`src/rtl/uart_bootloader.sv`:
```
// Target side of the host boot protocol: decodes 'W'rite / 'E'nd commands from the
// UART receiver, writes payload bytes to RAM over a 68k-style bus and replies with a checksum.
module uart_bootloader #(
  parameter int          ADDR_W    = 18,
  parameter logic [7:0]  CMD_WRITE = 8'h57,
  parameter logic [7:0]  CMD_END   = 8'h45,
  parameter logic [7:0]  NAK_BYTE  = 8'h3F,
  parameter logic [23:0] TIMEOUT   = 24'd1000000
) (
  input  logic              clk,
  input  logic              reset_n,
  input  logic [7:0]        rx_data,
  input  logic              rx_avail,
  output logic              rx_avail_clear,
  output logic [7:0]        tx_data,
  output logic              tx_start,
  input  logic              tx_active,
  output logic [ADDR_W-1:0] mem_addr,
  output logic [15:0]       mem_data_write,
  output logic              mem_uds,
  output logic              mem_lds,
  output logic              mem_rw,
  output logic              mem_req,
  input  logic              mem_ack,
  output logic              bootmode_active,
  output logic              bootmode_end_cmd,
  output logic [3:0]        o_dbg_state
);

  localparam logic [3:0] S_IDLE  = 4'd0;
  localparam logic [3:0] S_A2    = 4'd1;
  localparam logic [3:0] S_A1    = 4'd2;
  localparam logic [3:0] S_A0    = 4'd3;
  localparam logic [3:0] S_L1    = 4'd4;
  localparam logic [3:0] S_L0    = 4'd5;
  localparam logic [3:0] S_DATA  = 4'd6;
  localparam logic [3:0] S_MEMWR = 4'd7;
  localparam logic [3:0] S_SUM   = 4'd8;
  localparam logic [3:0] S_NAK   = 4'd9;
  localparam logic [3:0] S_END   = 4'd10;
  localparam logic [3:0] S_DONE  = 4'd11;

  localparam logic [23:0] TMO_LAST = TIMEOUT - 24'd1;

  logic [3:0]      r_state;
  logic [7:0]      r_sum;
  logic [ADDR_W:0] r_baddr;
  logic [15:0]     r_len;
  logic [23:0]     r_tmo;
  logic            r_rx_clear;
  logic            r_tx_start;
  logic [7:0]      r_tx_data;
  logic            r_mem_req;
  logic            r_mem_rw;
  logic            r_uds;
  logic            r_lds;
  logic [15:0]     r_wdata;
  logic            r_boot_active;
  logic            r_end_cmd;

  logic            w_timed;
  logic            w_rx_state;
  logic            w_consume;
  logic [15:0]     w_len_new;

  // Handshakes: an rx byte is taken when rx_avail=1 in a receiving state and no clear
  // pulse is already out; a bus cycle holds req and its qualifiers until mem_ack=1.
  assign w_timed    = (r_state >= S_A2) && (r_state <= S_DATA);
  assign w_rx_state = w_timed || (r_state == S_IDLE) || (r_state == S_DONE);
  assign w_consume  = w_rx_state && rx_avail && !r_rx_clear;
  assign w_len_new  = {r_len[7:0], rx_data};

  always_ff @(posedge clk or negedge reset_n) begin
    if (!reset_n) begin
      r_state       <= S_IDLE;
      r_sum         <= '0;
      r_baddr       <= '0;
      r_len         <= '0;
      r_tmo         <= '0;
      r_rx_clear    <= 1'b0;
      r_tx_start    <= 1'b0;
      r_tx_data     <= '0;
      r_mem_req     <= 1'b0;
      r_mem_rw      <= 1'b1;
      r_uds         <= 1'b0;
      r_lds         <= 1'b0;
      r_wdata       <= '0;
      r_boot_active <= 1'b1;
      r_end_cmd     <= 1'b0;
    end else begin
      r_rx_clear <= w_consume;
      r_tx_start <= 1'b0;
      r_end_cmd  <= 1'b0;
      case (r_state)
        S_IDLE: if (w_consume) begin
          if (rx_data == CMD_WRITE) begin
            r_state <= S_A2;
            r_sum   <= '0;
          end else if (rx_data == CMD_END) begin
            r_state <= S_END;
          end else begin
            r_state <= S_NAK;
          end
        end
        // Shifting all three address bytes through drops bits above the byte address width.
        S_A2, S_A1, S_A0: if (w_consume) begin
          r_baddr <= {r_baddr[ADDR_W-8:0], rx_data};
          r_state <= r_state + 4'd1;
        end
        S_L1: if (w_consume) begin
          r_len   <= w_len_new;
          r_state <= S_L0;
        end
        S_L0: if (w_consume) begin
          r_len   <= w_len_new;
          r_state <= (w_len_new == 16'd0) ? S_SUM : S_DATA;
        end
        S_DATA: if (w_consume) begin
          r_sum     <= r_sum + rx_data;
          r_wdata   <= {rx_data, rx_data};
          r_mem_req <= 1'b1;
          r_mem_rw  <= 1'b0;
          r_uds     <= ~r_baddr[0];
          r_lds     <= r_baddr[0];
          r_state   <= S_MEMWR;
        end
        S_MEMWR: if (mem_ack) begin
          r_mem_req <= 1'b0;
          r_mem_rw  <= 1'b1;
          r_uds     <= 1'b0;
          r_lds     <= 1'b0;
          r_baddr   <= r_baddr + 1'b1;
          r_len     <= r_len - 16'd1;
          r_state   <= (r_len == 16'd1) ? S_SUM : S_DATA;
        end
        S_SUM: if (!tx_active) begin
          r_tx_start <= 1'b1;
          r_tx_data  <= r_sum;
          r_sum      <= '0;
          r_state    <= S_IDLE;
        end
        S_NAK: if (!tx_active) begin
          r_tx_start <= 1'b1;
          r_tx_data  <= NAK_BYTE;
          r_state    <= S_IDLE;
        end
        S_END: begin
          r_end_cmd     <= 1'b1;
          r_boot_active <= 1'b0;
          r_state       <= S_DONE;
        end
        S_DONE: r_state <= S_DONE;
        default: r_state <= S_IDLE;
      endcase
      // Inter-byte watchdog; a consumed byte always wins over expiry in the same cycle.
      if (w_timed && !w_consume) begin
        if (r_tmo == TMO_LAST) begin
          r_tmo   <= '0;
          r_state <= S_IDLE;
        end else begin
          r_tmo <= r_tmo + 24'd1;
        end
      end else begin
        r_tmo <= '0;
      end
    end
  end

  assign rx_avail_clear   = r_rx_clear;
  assign tx_data          = r_tx_data;
  assign tx_start         = r_tx_start;
  assign mem_addr         = r_baddr[ADDR_W:1];
  assign mem_data_write   = r_wdata;
  assign mem_uds          = r_uds;
  assign mem_lds          = r_lds;
  assign mem_rw           = r_mem_rw;
  assign mem_req          = r_mem_req;
  assign bootmode_active  = r_boot_active;
  assign bootmode_end_cmd = r_end_cmd;
  assign o_dbg_state      = r_state;

endmodule

```
`config.mk`:
```
export PLATFORM = ihp-sg13g2
export DESIGN_NAME = uart_bootloader
export DESIGN_NICKNAME = d
export VERILOG_FILES = /design/src/rtl/uart_bootloader.sv
export SDC_FILE = /design/constraint.sdc
export NUM_CORES = 1
export LEC_CHECK = 0
export BUFFER_PORTS_ARGS = -buffer_cell sg13g2_buf_2
export CAP_MARGIN = 20
export CELL_PAD_IN_SITES_DETAIL_PLACEMENT = 1
export CELL_PAD_IN_SITES_GLOBAL_PLACEMENT = 1
export CORE_ASPECT_RATIO = 1.75
export CORE_MARGIN = 17
export CORE_UTILIZATION = 25
export DETAILED_ROUTE_END_ITERATION = 10
export PLACE_DENSITY = 0.51
export SYNTH_ARGS = -nofsm -noshare
export SYNTH_HDL_FRONTEND = slang
export SYNTH_SLANG_ARGS = --single-unit
```
`constraint.sdc`:
```
create_clock -name clk -period 2.75 [get_ports clk]
set_clock_uncertainty 0.1 [all_clocks]
set_input_delay 0.275 -clock clk [delete_from_list [all_inputs] [get_ports clk]]
set_output_delay 0.275 -clock clk [all_outputs]
set_load 0.05 [all_outputs]
```
==> flow_metrics.env, run 1 <==
export IMPL_vias=4903
export IMPL_max_freq_ghz=0.509
export IMPL_clock_sinks=95
export IMPL_final_setup_worst_slack_ps=784
export IMPL_cp_arrival_ps=2050
export IMPL_ys_types=33
export IMPL_gp_congestion=0.507
export IMPL_clockBufferDepth=2
export IMPL_syn_instance_count=679
export IMPL_dieArea_um2=55500
export IMPL_ys_ff_latch=95
export IMPL_htreeDepth=4
export IMPL_clk_latency_ps=310
export IMPL_cts_tree="built"
export IMPL_synth_nets=692
export IMPL_violations="fanout limit"
export IMPL_drive_gt1_frac=0.120
export IMPL_drt_pass1_iterations=4
export IMPL_p_per_area_nw_per_um2=532
export IMPL_period_share=0.715
export IMPL_fin_setup_tns_ps=0
export IMPL_dpl_hpwl_mm=19.2
export IMPL_yosys_warnings=1
export IMPL_synth_area_um2=10100
export IMPL_setup_viol=0
export IMPL_required_ps=2840
export IMPL_numCtsBuffers=17
export IMPL_synthTopCellsByArea="dfrbpq_1, o21ai_1, buf_1"
export IMPL_slew_violations=0
export IMPL_drt_iter0_markers=255
export IMPL_place_ws_ps=777
export IMPL_wl_metal4_um=377
export IMPL_ant_nets=0
export IMPL_grt_pass1_wl_mm=37.4
export IMPL_peakVddDrop_mv=4.44
export IMPL_drc_errors=0
export IMPL_slew_headroom=0.856
export IMPL_start_kind="register"
export IMPL_fp_dieW_um=186
export IMPL_worstHoldPathType="input pin to register"
export IMPL_start_util=0.255
export IMPL_n_tap_cell=0
export IMPL_hold_buffers=0
export IMPL_cp_max_fo=8
export IMPL_min_period_ps=1970
export IMPL_cts_clk_slew_worst_paths_ps=30
export IMPL_ioPinCount=67
export IMPL_yosysSeqAreaShare=0.463
export IMPL_status="finished, violations left"
export IMPL_diodes=0
export IMPL_total_power_mw=5.94
export IMPL_core_region_area_um2=39400
export IMPL_nets=755
export IMPL_grt_util_all_layers=0.0600
export IMPL_die_y_um=299
export IMPL_routed_wl_mm=24.2
export IMPL_maxCapViolCount=0
export IMPL_io_buffers=66
export IMPL_setup_worst_path_end_class="register"
export IMPL_grt_max_degree=17
export IMPL_overflow=0
export IMPL_yosysTopAreaCellShare=0.463
export IMPL_dr_wl_metal3_mm=9.20
export IMPL_yosysTopAreaCell="dfrbpq_1"
export IMPL_place_inst=723
export IMPL_first_global_vias=5206
export IMPL_row_count=69
export IMPL_path_class="register to register"
export IMPL_post_cts_resize_count=0
export IMPL_cts_setup_buffers=0
export IMPL_antenna_found_initial=0
export IMPL_cellLeakagePower_nw=1750
export IMPL_drv_fanout=1
export IMPL_clock_root_buffer="buf_8"
export IMPL_area_delta_synth_final_pct=11.0
export IMPL_tightest_slew_ps=360
export IMPL_hold_viol=0
export IMPL_rsz0062_at_grt="false"
export IMPL_avgViaCountPerCell=6.62
export IMPL_route_layer_metal2_wl_mm=14.6
export IMPL_avgSynthCellArea_um2=14.8
export IMPL_stdcell_count=741
export IMPL_wire_per_inst_um=32.6
[cell usage after synthesis]
library cell / instances
nor3_2: 1
or2_1: 9
inv_1: 36
buf_2: 8
a21oi_1: 43
a22oi_1: 23
and4_2: 1
nor4_2: 2
dfrbpq_1: 95
nand2b_1: 14
nor2b_1: 3
nor3_1: 25
mux2_1: 9
and2_1: 15
buf_1: 65
buf_4: 3
a21o_1: 19
o21ai_1: 81
or3_1: 3
xor2_1: 14
nand4_1: 15
nor4_1: 6
xnor2_1: 14
a221oi_1: 6
nor2_1: 65
and3_1: 4
or4_1: 1
and4_1: 2
buf_8: 3
nand3b_1: 6
nand2_1: 63
nand3_1: 24
nor2_2: 1
[final timing paths]
| kind | start | end | slack, ps | depth (start not counted) |
|---|---|---|---|---|
| min reg2reg | mem_uds$_DFFE_PN0P_ | mem_uds$_DFFE_PN0P_ | 190 | 2 |
| max reg2reg | o_dbg_state[0]$_DFF_PN0_ | r_sum[2]$_DFFE_PN0P_ | 780 | 8 |
| max in group asynchronous | reset_n | r_baddr[4]$_DFFE_PN0P_ | 1720 | 4 |
| min in group asynchronous | reset_n | r_tmo[0]$_DFF_PN0_ | 130 | 1 |
| max | o_dbg_state[0]$_DFF_PN0_ | r_sum[2]$_DFFE_PN0P_ | 780 | 8 |
| min | rx_data[0] | mem_data_write[8]$_DFFE_PN0P_ | 100 | 3 |
[per-layer routing]
metal,part of all wire,vias to the layer above,track usage
Metal4,0.016,0,0
Metal2,0.60,2344,0.167
Metal3,0.38,55,0.0815
Metal1,-,2504,-
Metal5,0,-,0
[cell families after synthesis]
group,share of synthesized area
buffers and inverters,0.0850
AND/OR/NAND/NOR,0.226
flip-flops,0.463
multiplexers,0.0162
XOR/XNOR,0.0404
AO/OA/AOI/OAI,0.169
[flip-flops by register name, summed over array words and instances (netlist names), 4 cells and up]
signal          cells
r_sum               8
r_len              16
mem_data_write      8
r_baddr            19
o_dbg_state         4
r_tmo              24
tx_data             8
[critical path: stages, from the launching register on]
cell and delay (ps):
dfrbpq_1 230, buf_1 160, nand2_1 150, a221oi_1 230, buf_1 220, a21oi_1 190, or3_1 300, a21o_1 150
a21o_1 120
[cell type report]
cell class,instances,area [um^2]
timing repair buffer,123,1010
sequential,95,4650
clock inverter,1,5.44
inverter,36,196
multi-input combinational,469,4540
fill,2906,28300
clock buffer,17,749
[where the power goes]
part | internal, mW | switching, mW | total [mW]
Clock | 0.872 | 0.436 | 1.31
Sequential | 2.43 | 0.263 | 2.70
Combinational | 0.572 | 1.36 | 1.93
Total | 3.88 | 2.06 | 5.94
[cell usage in the layout, fill, tap and decap left out, types with 19 or more instances in the layout]
cell type	count
nor2_1	65
buf_1	56
o21ai_1	81
nand2_1	63
nor3_1	25
a21o_1	19
buf_2	67
a22oi_1	23
dfrbpq_1	95
inv_1	37
nand3_1	24
a21oi_1	43
[stage by stage]
step / hold slack, ps / utilization / instance area (um^2)
2_1_floorplan: 168 / - / 10100
3_3_place_gp: 178 / 0.264 / 10400
3_5_place_dp: 180 / 0.264 / 10400
4_1_cts: 70.1 / 0.283 / 11200
5_1_grt: 85.4 / 0.283 / 11200
6_report: 101 / 0.283 / 11200
Power figures use the tool's default switching activity.
==> run 2: changes to the inputs <==
Settings changed: ABC_AREA set to 1, PLACE_DENSITY 0.51 to 0.53.
Clock period 2.75 ns to 1.7 ns, I/O delays scaled along.
==> run 2 against run 1 <==
Hold slack got worse by 59 ps. Utilization rose by 3.1 points. Highest routed layer unchanged. The run ends with fanout limit, setup timing unresolved. Global-route usage rose by 0.14 points. Largest power group unchanged. Count of clock-buffer cells in the layout rose by 14. Power rose by 68%.
==> flow_metrics.env, run 2 <==
export IMPL_status="finished, violations left"
export IMPL_violations="fanout limit, setup timing"
export IMPL_die_y_um=292
export IMPL_wire_per_inst_um=28.1
export IMPL_yosysTopAreaCell="dfrbpq_1"
export IMPL_regMostFlops="r_tmo"
export IMPL_ys_ff_latch=95
export IMPL_hold_path_startpoint="tx_active"
export IMPL_clock_sinks=95
export IMPL_worstHoldPathType="input pin to register"
export IMPL_synth_most_common_cell="inv_1"
export IMPL_numCtsBuffers=17
export IMPL_mostFrequentLayoutCells="buf_1, inv_1, dfrbpq_1, buf_2, nor2_1"
export IMPL_r2r_cells=14
export IMPL_hold_viol=0
export IMPL_yosysSeqAreaShare=0.489
export IMPL_dieArea_um2=53000
export IMPL_cts_clk_slew_worst_paths_ps=30
export IMPL_core_region_area_um2=37200
export IMPL_p_per_area_nw_per_um2=853
export IMPL_slew_violations=0
export IMPL_maxCapViolCount=0
export IMPL_grt_pass1_wl_mm=36.5
export IMPL_drc_errors=0
export IMPL_drt_iter0_markers=232
export IMPL_antenna_found_initial=0
export IMPL_setup_worst_path_end_class="register"
export IMPL_crit_start="r_baddr[1]$_DFFE_PN0P_"
export IMPL_min_path_cells=3
export IMPL_fp_dieW_um=181
export IMPL_dpl_hpwl_mm=19.1
export IMPL_setup_viol=1
export IMPL_ioPinCount=67
export IMPL_yosys_warnings=1
export IMPL_area_delta_synth_final_pct=22.7
export IMPL_drt_pass1_iterations=5
export IMPL_synth_nets=690
export IMPL_min_period_ps=1700
export IMPL_start_util=0.256
export IMPL_dpl_cell_area_um2=10500
export IMPL_rsz0062_at_grt="true"
export IMPL_routed_wl_mm=23.8
export IMPL_cp_max_fo=4
export IMPL_yosysTopAreaCellShare=0.489
export IMPL_period_share=1.00
export IMPL_ys_types=30
export IMPL_diodes=0
export IMPL_syn_instance_count=677
export IMPL_final_fill_count=2780
export IMPL_vias=4887
export IMPL_cellLeakagePower_nw=1570
export IMPL_slew_headroom=0.902
export IMPL_peakVddDrop_mv=9.06
export IMPL_cp_arrival_ps=1790
export IMPL_cts_tree="built"
export IMPL_final_setup_worst_slack_ps=-0.447
export IMPL_max_freq_ghz=0.588
export IMPL_start_kind="register"
export IMPL_gp_congestion=0.473
export IMPL_reg2reg_from="r_baddr[1]$_DFFE_PN0P_"
export IMPL_stdcell_area_um2=11700
export IMPL_clockBufferDepth=2
export IMPL_largest_reg_flops=24
export IMPL_first_global_vias=5153
export IMPL_avgViaCountPerCell=5.77
export IMPL_tightest_slew_ps=246
export IMPL_clk_latency_ps=300
export IMPL_final_util=0.314
export IMPL_synthFlopType="dfrbpq_1"
export IMPL_ys_top_cells_by_count="inv_1, dfrbpq_1, nand2_1"
export IMPL_overflow=0
export IMPL_io_buffers=66
export IMPL_path_class="register to register"
export IMPL_nets=847
export IMPL_synth_area_um2=9510
export IMPL_r2r_end="r_baddr[18]$_DFFE_PN0P_"
export IMPL_drive_gt1_frac=0.175
export IMPL_final_common_cell="buf_1"
export IMPL_reg_top3="r_tmo: 24 flops, r_baddr: 19 flops, r_len: 16 flops"
export IMPL_crit_end="r_baddr[18]$_DFFE_PN0P_"
export IMPL_grt_util_all_layers=0.0614
export IMPL_synthTopCellsByArea="dfrbpq_1, o21ai_1, inv_1"
export IMPL_required_ps=1790
export IMPL_fin_setup_tns_ps=-0.447
export IMPL_htreeDepth=4
export IMPL_hold_ws_ps=42.7
export IMPL_grt_max_degree=17
export IMPL_row_count=67
export IMPL_ant_nets=0
export IMPL_n_tap_cell=0
export IMPL_clock_root_buffer="buf_8"
export IMPL_reg2reg_setup_slack_ps=-0.4
export IMPL_drv_fanout=1
export IMPL_avgSynthCellArea_um2=14.0
## run 2: cell count changes after synthesis, sizes merged, moves of 13 or more
cell,delta
nor3,+17
nand2,+20
buf,-32
inv,+77
and2,-14
o21ai,-13
a21oi,+17
## run 2: kinds of logic (layout without fill, tap and decap cells)
group | after synthesis | in the layout | share of synthesized area
simple gates | 253 | 253 | 0.228
buf+inv | 160 | 330 | 0.104
compound gates | 150 | 150 | 0.149
flops | 95 | 95 | 0.489
xor+xnor | 18 | 18 | 0.0275
mux | 1 | 1 | 0.00191
## run 2: power by group
| group | internal, mW | switching (mW) |
|---|---|---|
| Sequential | 4.05 | 0.347 |
| Clock | 1.50 | 0.719 |
| Combinational | 0.990 | 2.35 |
## run 2: worst min-delay path by stage
stage / to
after CTS: o_dbg_state[3]$_DFF_PN0_
after floorplan: r_tmo[0]$_DFF_PN0_
after global routing: r_sum[0]$_DFFE_PN0P_
after global placement: r_tmo[0]$_DFF_PN0_
after detailed placement: r_tmo[0]$_DFF_PN0_
final: tx_start$_DFF_PN0_
## run 2: repair_timing
item,4_1_cts,5_1_grt
endpoints found under the hold margin,2,0
setup buffers,10,10
pin swaps,7,15
setup endpoints to repair,7,28
hold buffers,2,0
resized for setup,6,23
## run 2: layer usage
layer | up-vias | wire length (um) | global-route usage
Metal4 | 0 | 302 | 0
Metal5 | - | 0 | 0
Metal2 | 2233 | 14700 | 0.177
Metal1 | 2599 | - | -
Metal3 | 55 | 8730 | 0.0802
## run 2: metrics by stage
step	cells	power [mW]	setup WS [ps]
floorplan	677	6.60	-1.41
global placement	793	7.64	-5.90
detailed placement	793	7.71	-65.8
CTS	837	10.0	-30.7
global route	847	10.5	-169
finish	847	9.96	-0.447
## run 2: final cells by class
cell class,instances,area (um^2),share of cell area
Sequential cell,95,4670,0.400
Timing Repair Buffer,185,1570,0.134
Clock inverter,1,5.44,0.000466
Inverter,113,617,0.0529
Clock buffer,31,851,0.0729
Multi-Input combinational cell,422,3960,0.339
## run 2: critical path, cell delays in order (launching register included)
cell	delay [ps]
dfrbpq_2	190
nand2_2	80
nor3_2	90
nand4_1	160
nor3_2	130
nand3_1	130
nor3_2	100
nand3_1	130
nor3_2	110
buf_8	110
nand2_2	50
nand2_2	30
nand3_1	70
nand2_1	60
nand2_2	40
==> run 3: changes to the inputs <==
Settings changed: CORE_ASPECT_RATIO 1.75 to 1.2.
==> run 3 against run 2 <==
The run still ends with fanout limit, setup timing unresolved. Via count up 1.5%. Combinational power fell by 1%. Sequential power hardly changed. First-iteration DRC count fell by 6.9%. Register-to-register slack about the same. Global-route usage rose by 0.055 points. Sequential share of layout area fell by 0.45 points. Power down 0.19%. Non-clock buffer count increased by 18. Critical path depth down 1. Flip-flop and latch count unchanged. Wire length decreased by 0.24%. Largest cell class unchanged. Largest power group unchanged. Highest routed layer unchanged.
==> flow_metrics.env, run 3 (synthesized netlist as in run 2, its figures left out) <==
export IMPL_status="finished, violations left"
export IMPL_violations="fanout limit, setup timing"
export IMPL_die_y_um=248
export IMPL_n_tap_cell=0
export IMPL_period_share=1.00
export IMPL_max_freq_ghz=0.586
export IMPL_dieArea_um2=52500
export IMPL_cts_clk_slew_worst_paths_ps=30
export IMPL_hold_viol=0
export IMPL_cpMaxStageDelayCell="dfrbpq_2"
export IMPL_avgViaCountPerCell=5.73
export IMPL_worstHoldPathType="input pin to register"
export IMPL_grt_max_degree=17
export IMPL_wire_per_inst_um=27.4
export IMPL_dpl_hpwl_mm=18.1
export IMPL_clockBufferDepth=2
export IMPL_area_delta_synth_final_pct=24.1
export IMPL_cp_arrival_ps=1800
export IMPL_stdcell_count=865
export IMPL_hold_buffers=0
export IMPL_cellLeakagePower_nw=1590
export IMPL_worst_path_buf_inv=0
export IMPL_overflow=0
export IMPL_clock_sinks=95
export IMPL_total_power_mw=9.94
export IMPL_required_ps=1790
export IMPL_clock_root_buffer="buf_8"
export IMPL_peakVddDrop_mv=12.2
export IMPL_tightest_slew_ps=270
export IMPL_clk_latency_ps=310
export IMPL_final_common_cell="buf_1"
export IMPL_row_count=56
export IMPL_fp_dieW_um=212
export IMPL_start_util=0.253
export IMPL_route_layer_metal2_wl_mm=13.3
export IMPL_cp_max_fo=4
export IMPL_final_setup_worst_slack_ps=-5.45
export IMPL_antenna_found_initial=0
export IMPL_drt_iter0_markers=216
export IMPL_crit_family="simple AND/OR/NAND/NOR gates"
export IMPL_largest_reg_flops=24
export IMPL_min_period_ps=1710
export IMPL_drt_pass1_iterations=4
export IMPL_drc_errors=0
export IMPL_slew_violations=0
export IMPL_path_class="register to register"
export IMPL_critPathMaxStageDelay_ps=190
export IMPL_diodes=0
export IMPL_p_per_area_nw_per_um2=842
export IMPL_regMostFlops="r_tmo"
export IMPL_ioPinCount=67
export IMPL_path_cells="nand2_2 -> nor3_2 -> nand4_1 -> nor3_2 -> nand3_1 -> nor3_2 -> nand3_1 -> nor3_2 -> nand2_2 -> nand2_2 -> nand3_1 -> nand2_1 -> nand2_2"
export IMPL_setup_worst_path_end_class="register"
export IMPL_slew_headroom=0.892
export IMPL_drive_gt1_frac=0.185
export IMPL_rsz0062_at_grt="true"
export IMPL_place_inst=786
export IMPL_wl_metal4_um=345
export IMPL_reg_top3="r_tmo: 24 flops, r_baddr: 19 flops, r_len: 16 flops"
export IMPL_cts_tree="built"
export IMPL_grt_pass1_wl_mm=37.0
export IMPL_maxCapViolCount=0
export IMPL_core_region_area_um2=37600
export IMPL_mostFrequentLayoutCells="buf_1, inv_1, dfrbpq_1, buf_2, nor2_1"
export IMPL_first_global_vias=5393
export IMPL_fin_setup_tns_ps=-10.6
export IMPL_vias=4958
export IMPL_start_kind="register"
export IMPL_ant_nets=0
export IMPL_htreeDepth=4
export IMPL_dr_wl_metal3_mm=10.0
export IMPL_place_ws_ps=-48.5
export IMPL_gp_congestion=0.463
export IMPL_setup_viol=2
export IMPL_drv_fanout=1
export IMPL_grt_util_all_layers=0.0620
export IMPL_nets=865
export IMPL_io_buffers=66
export IMPL_routed_wl_mm=23.7
export IMPL_numCtsBuffers=17
==> run 3: final cells by class <==
cell class	instances	area, um^2
Timing Repair Buffer	203	1660
Clock buffer	31	851
Clock inverter	1	5.44
Multi-Input combinational cell	422	3990
Sequential cell	95	4670
Fill cell	2814	25800
Inverter	113	622
==> run 3: path summary, 6_finish.rpt <==
| kind | cells after the start | slack [ps] | startpoint | end |
|---|---|---|---|---|
| max | 13 | -5 | r_baddr[1]$_DFFE_PN0P_ | r_baddr[18]$_DFFE_PN0P_ |
| min | 3 | 30 | rx_data[2] | mem_data_write[10]$_DFFE_PN0P_ |
| min reg2reg | 2 | 190 | bootmode_active$_DFFE_PN1P_ | bootmode_active$_DFFE_PN1P_ |
| max in group asynchronous | 3 | 940 | reset_n | mem_uds$_DFFE_PN0P_ |
| max reg2reg | 13 | -5 | r_baddr[1]$_DFFE_PN0P_ | r_baddr[18]$_DFFE_PN0P_ |
| min in group asynchronous | 1 | 40 | reset_n | tx_start$_DFF_PN0_ |
==> run 3: power by group <==
group | total, mW | switching (mW) | internal (mW)
Combinational | 3.29 | 2.32 | 0.967
Clock | 2.26 | 0.754 | 1.50
Sequential | 4.39 | 0.343 | 4.05
==> run 3: repair_timing <==
item | in CTS | in global routing
pin swaps | 8 | 23
setup buffers | 44 | 19
endpoints found under the setup margin | 8 | 51
resized for setup | 5 | 40
==> run 3: through the flow <==
stage               instance area, um^2  hold slack [ps]  utilization
floorplan                          9520              146            -
global placement                  10400              155        0.277
detailed placement                10400              162        0.277
CTS                               11600             7.52        0.309
global route                      11800             17.4        0.314
finish                            11800             26.4        0.314
==> run 3: worst reg2reg max path: stages (launching register included) <==
cell and delay [ps]:
dfrbpq_2 190, nand2_2 70, nor3_2 100, nand4_1 170
nor3_2 110, nand3_1 150, nor3_2 110, nand3_1 150
nor3_2 180, nand2_2 80, nand2_2 40, nand3_1 70
nand2_1 50, nand2_2 40
==> run 3: layer usage <==
metal / vias up / GRT usage / part of all wire
Metal1: 2620 / - / -
Metal2: 2296 / 0.161 / 0.56
Metal3: 42 / 0.0917 / 0.42
Metal4: 0 / 0.00318 / 0.015
Metal5: - / 0 / 0
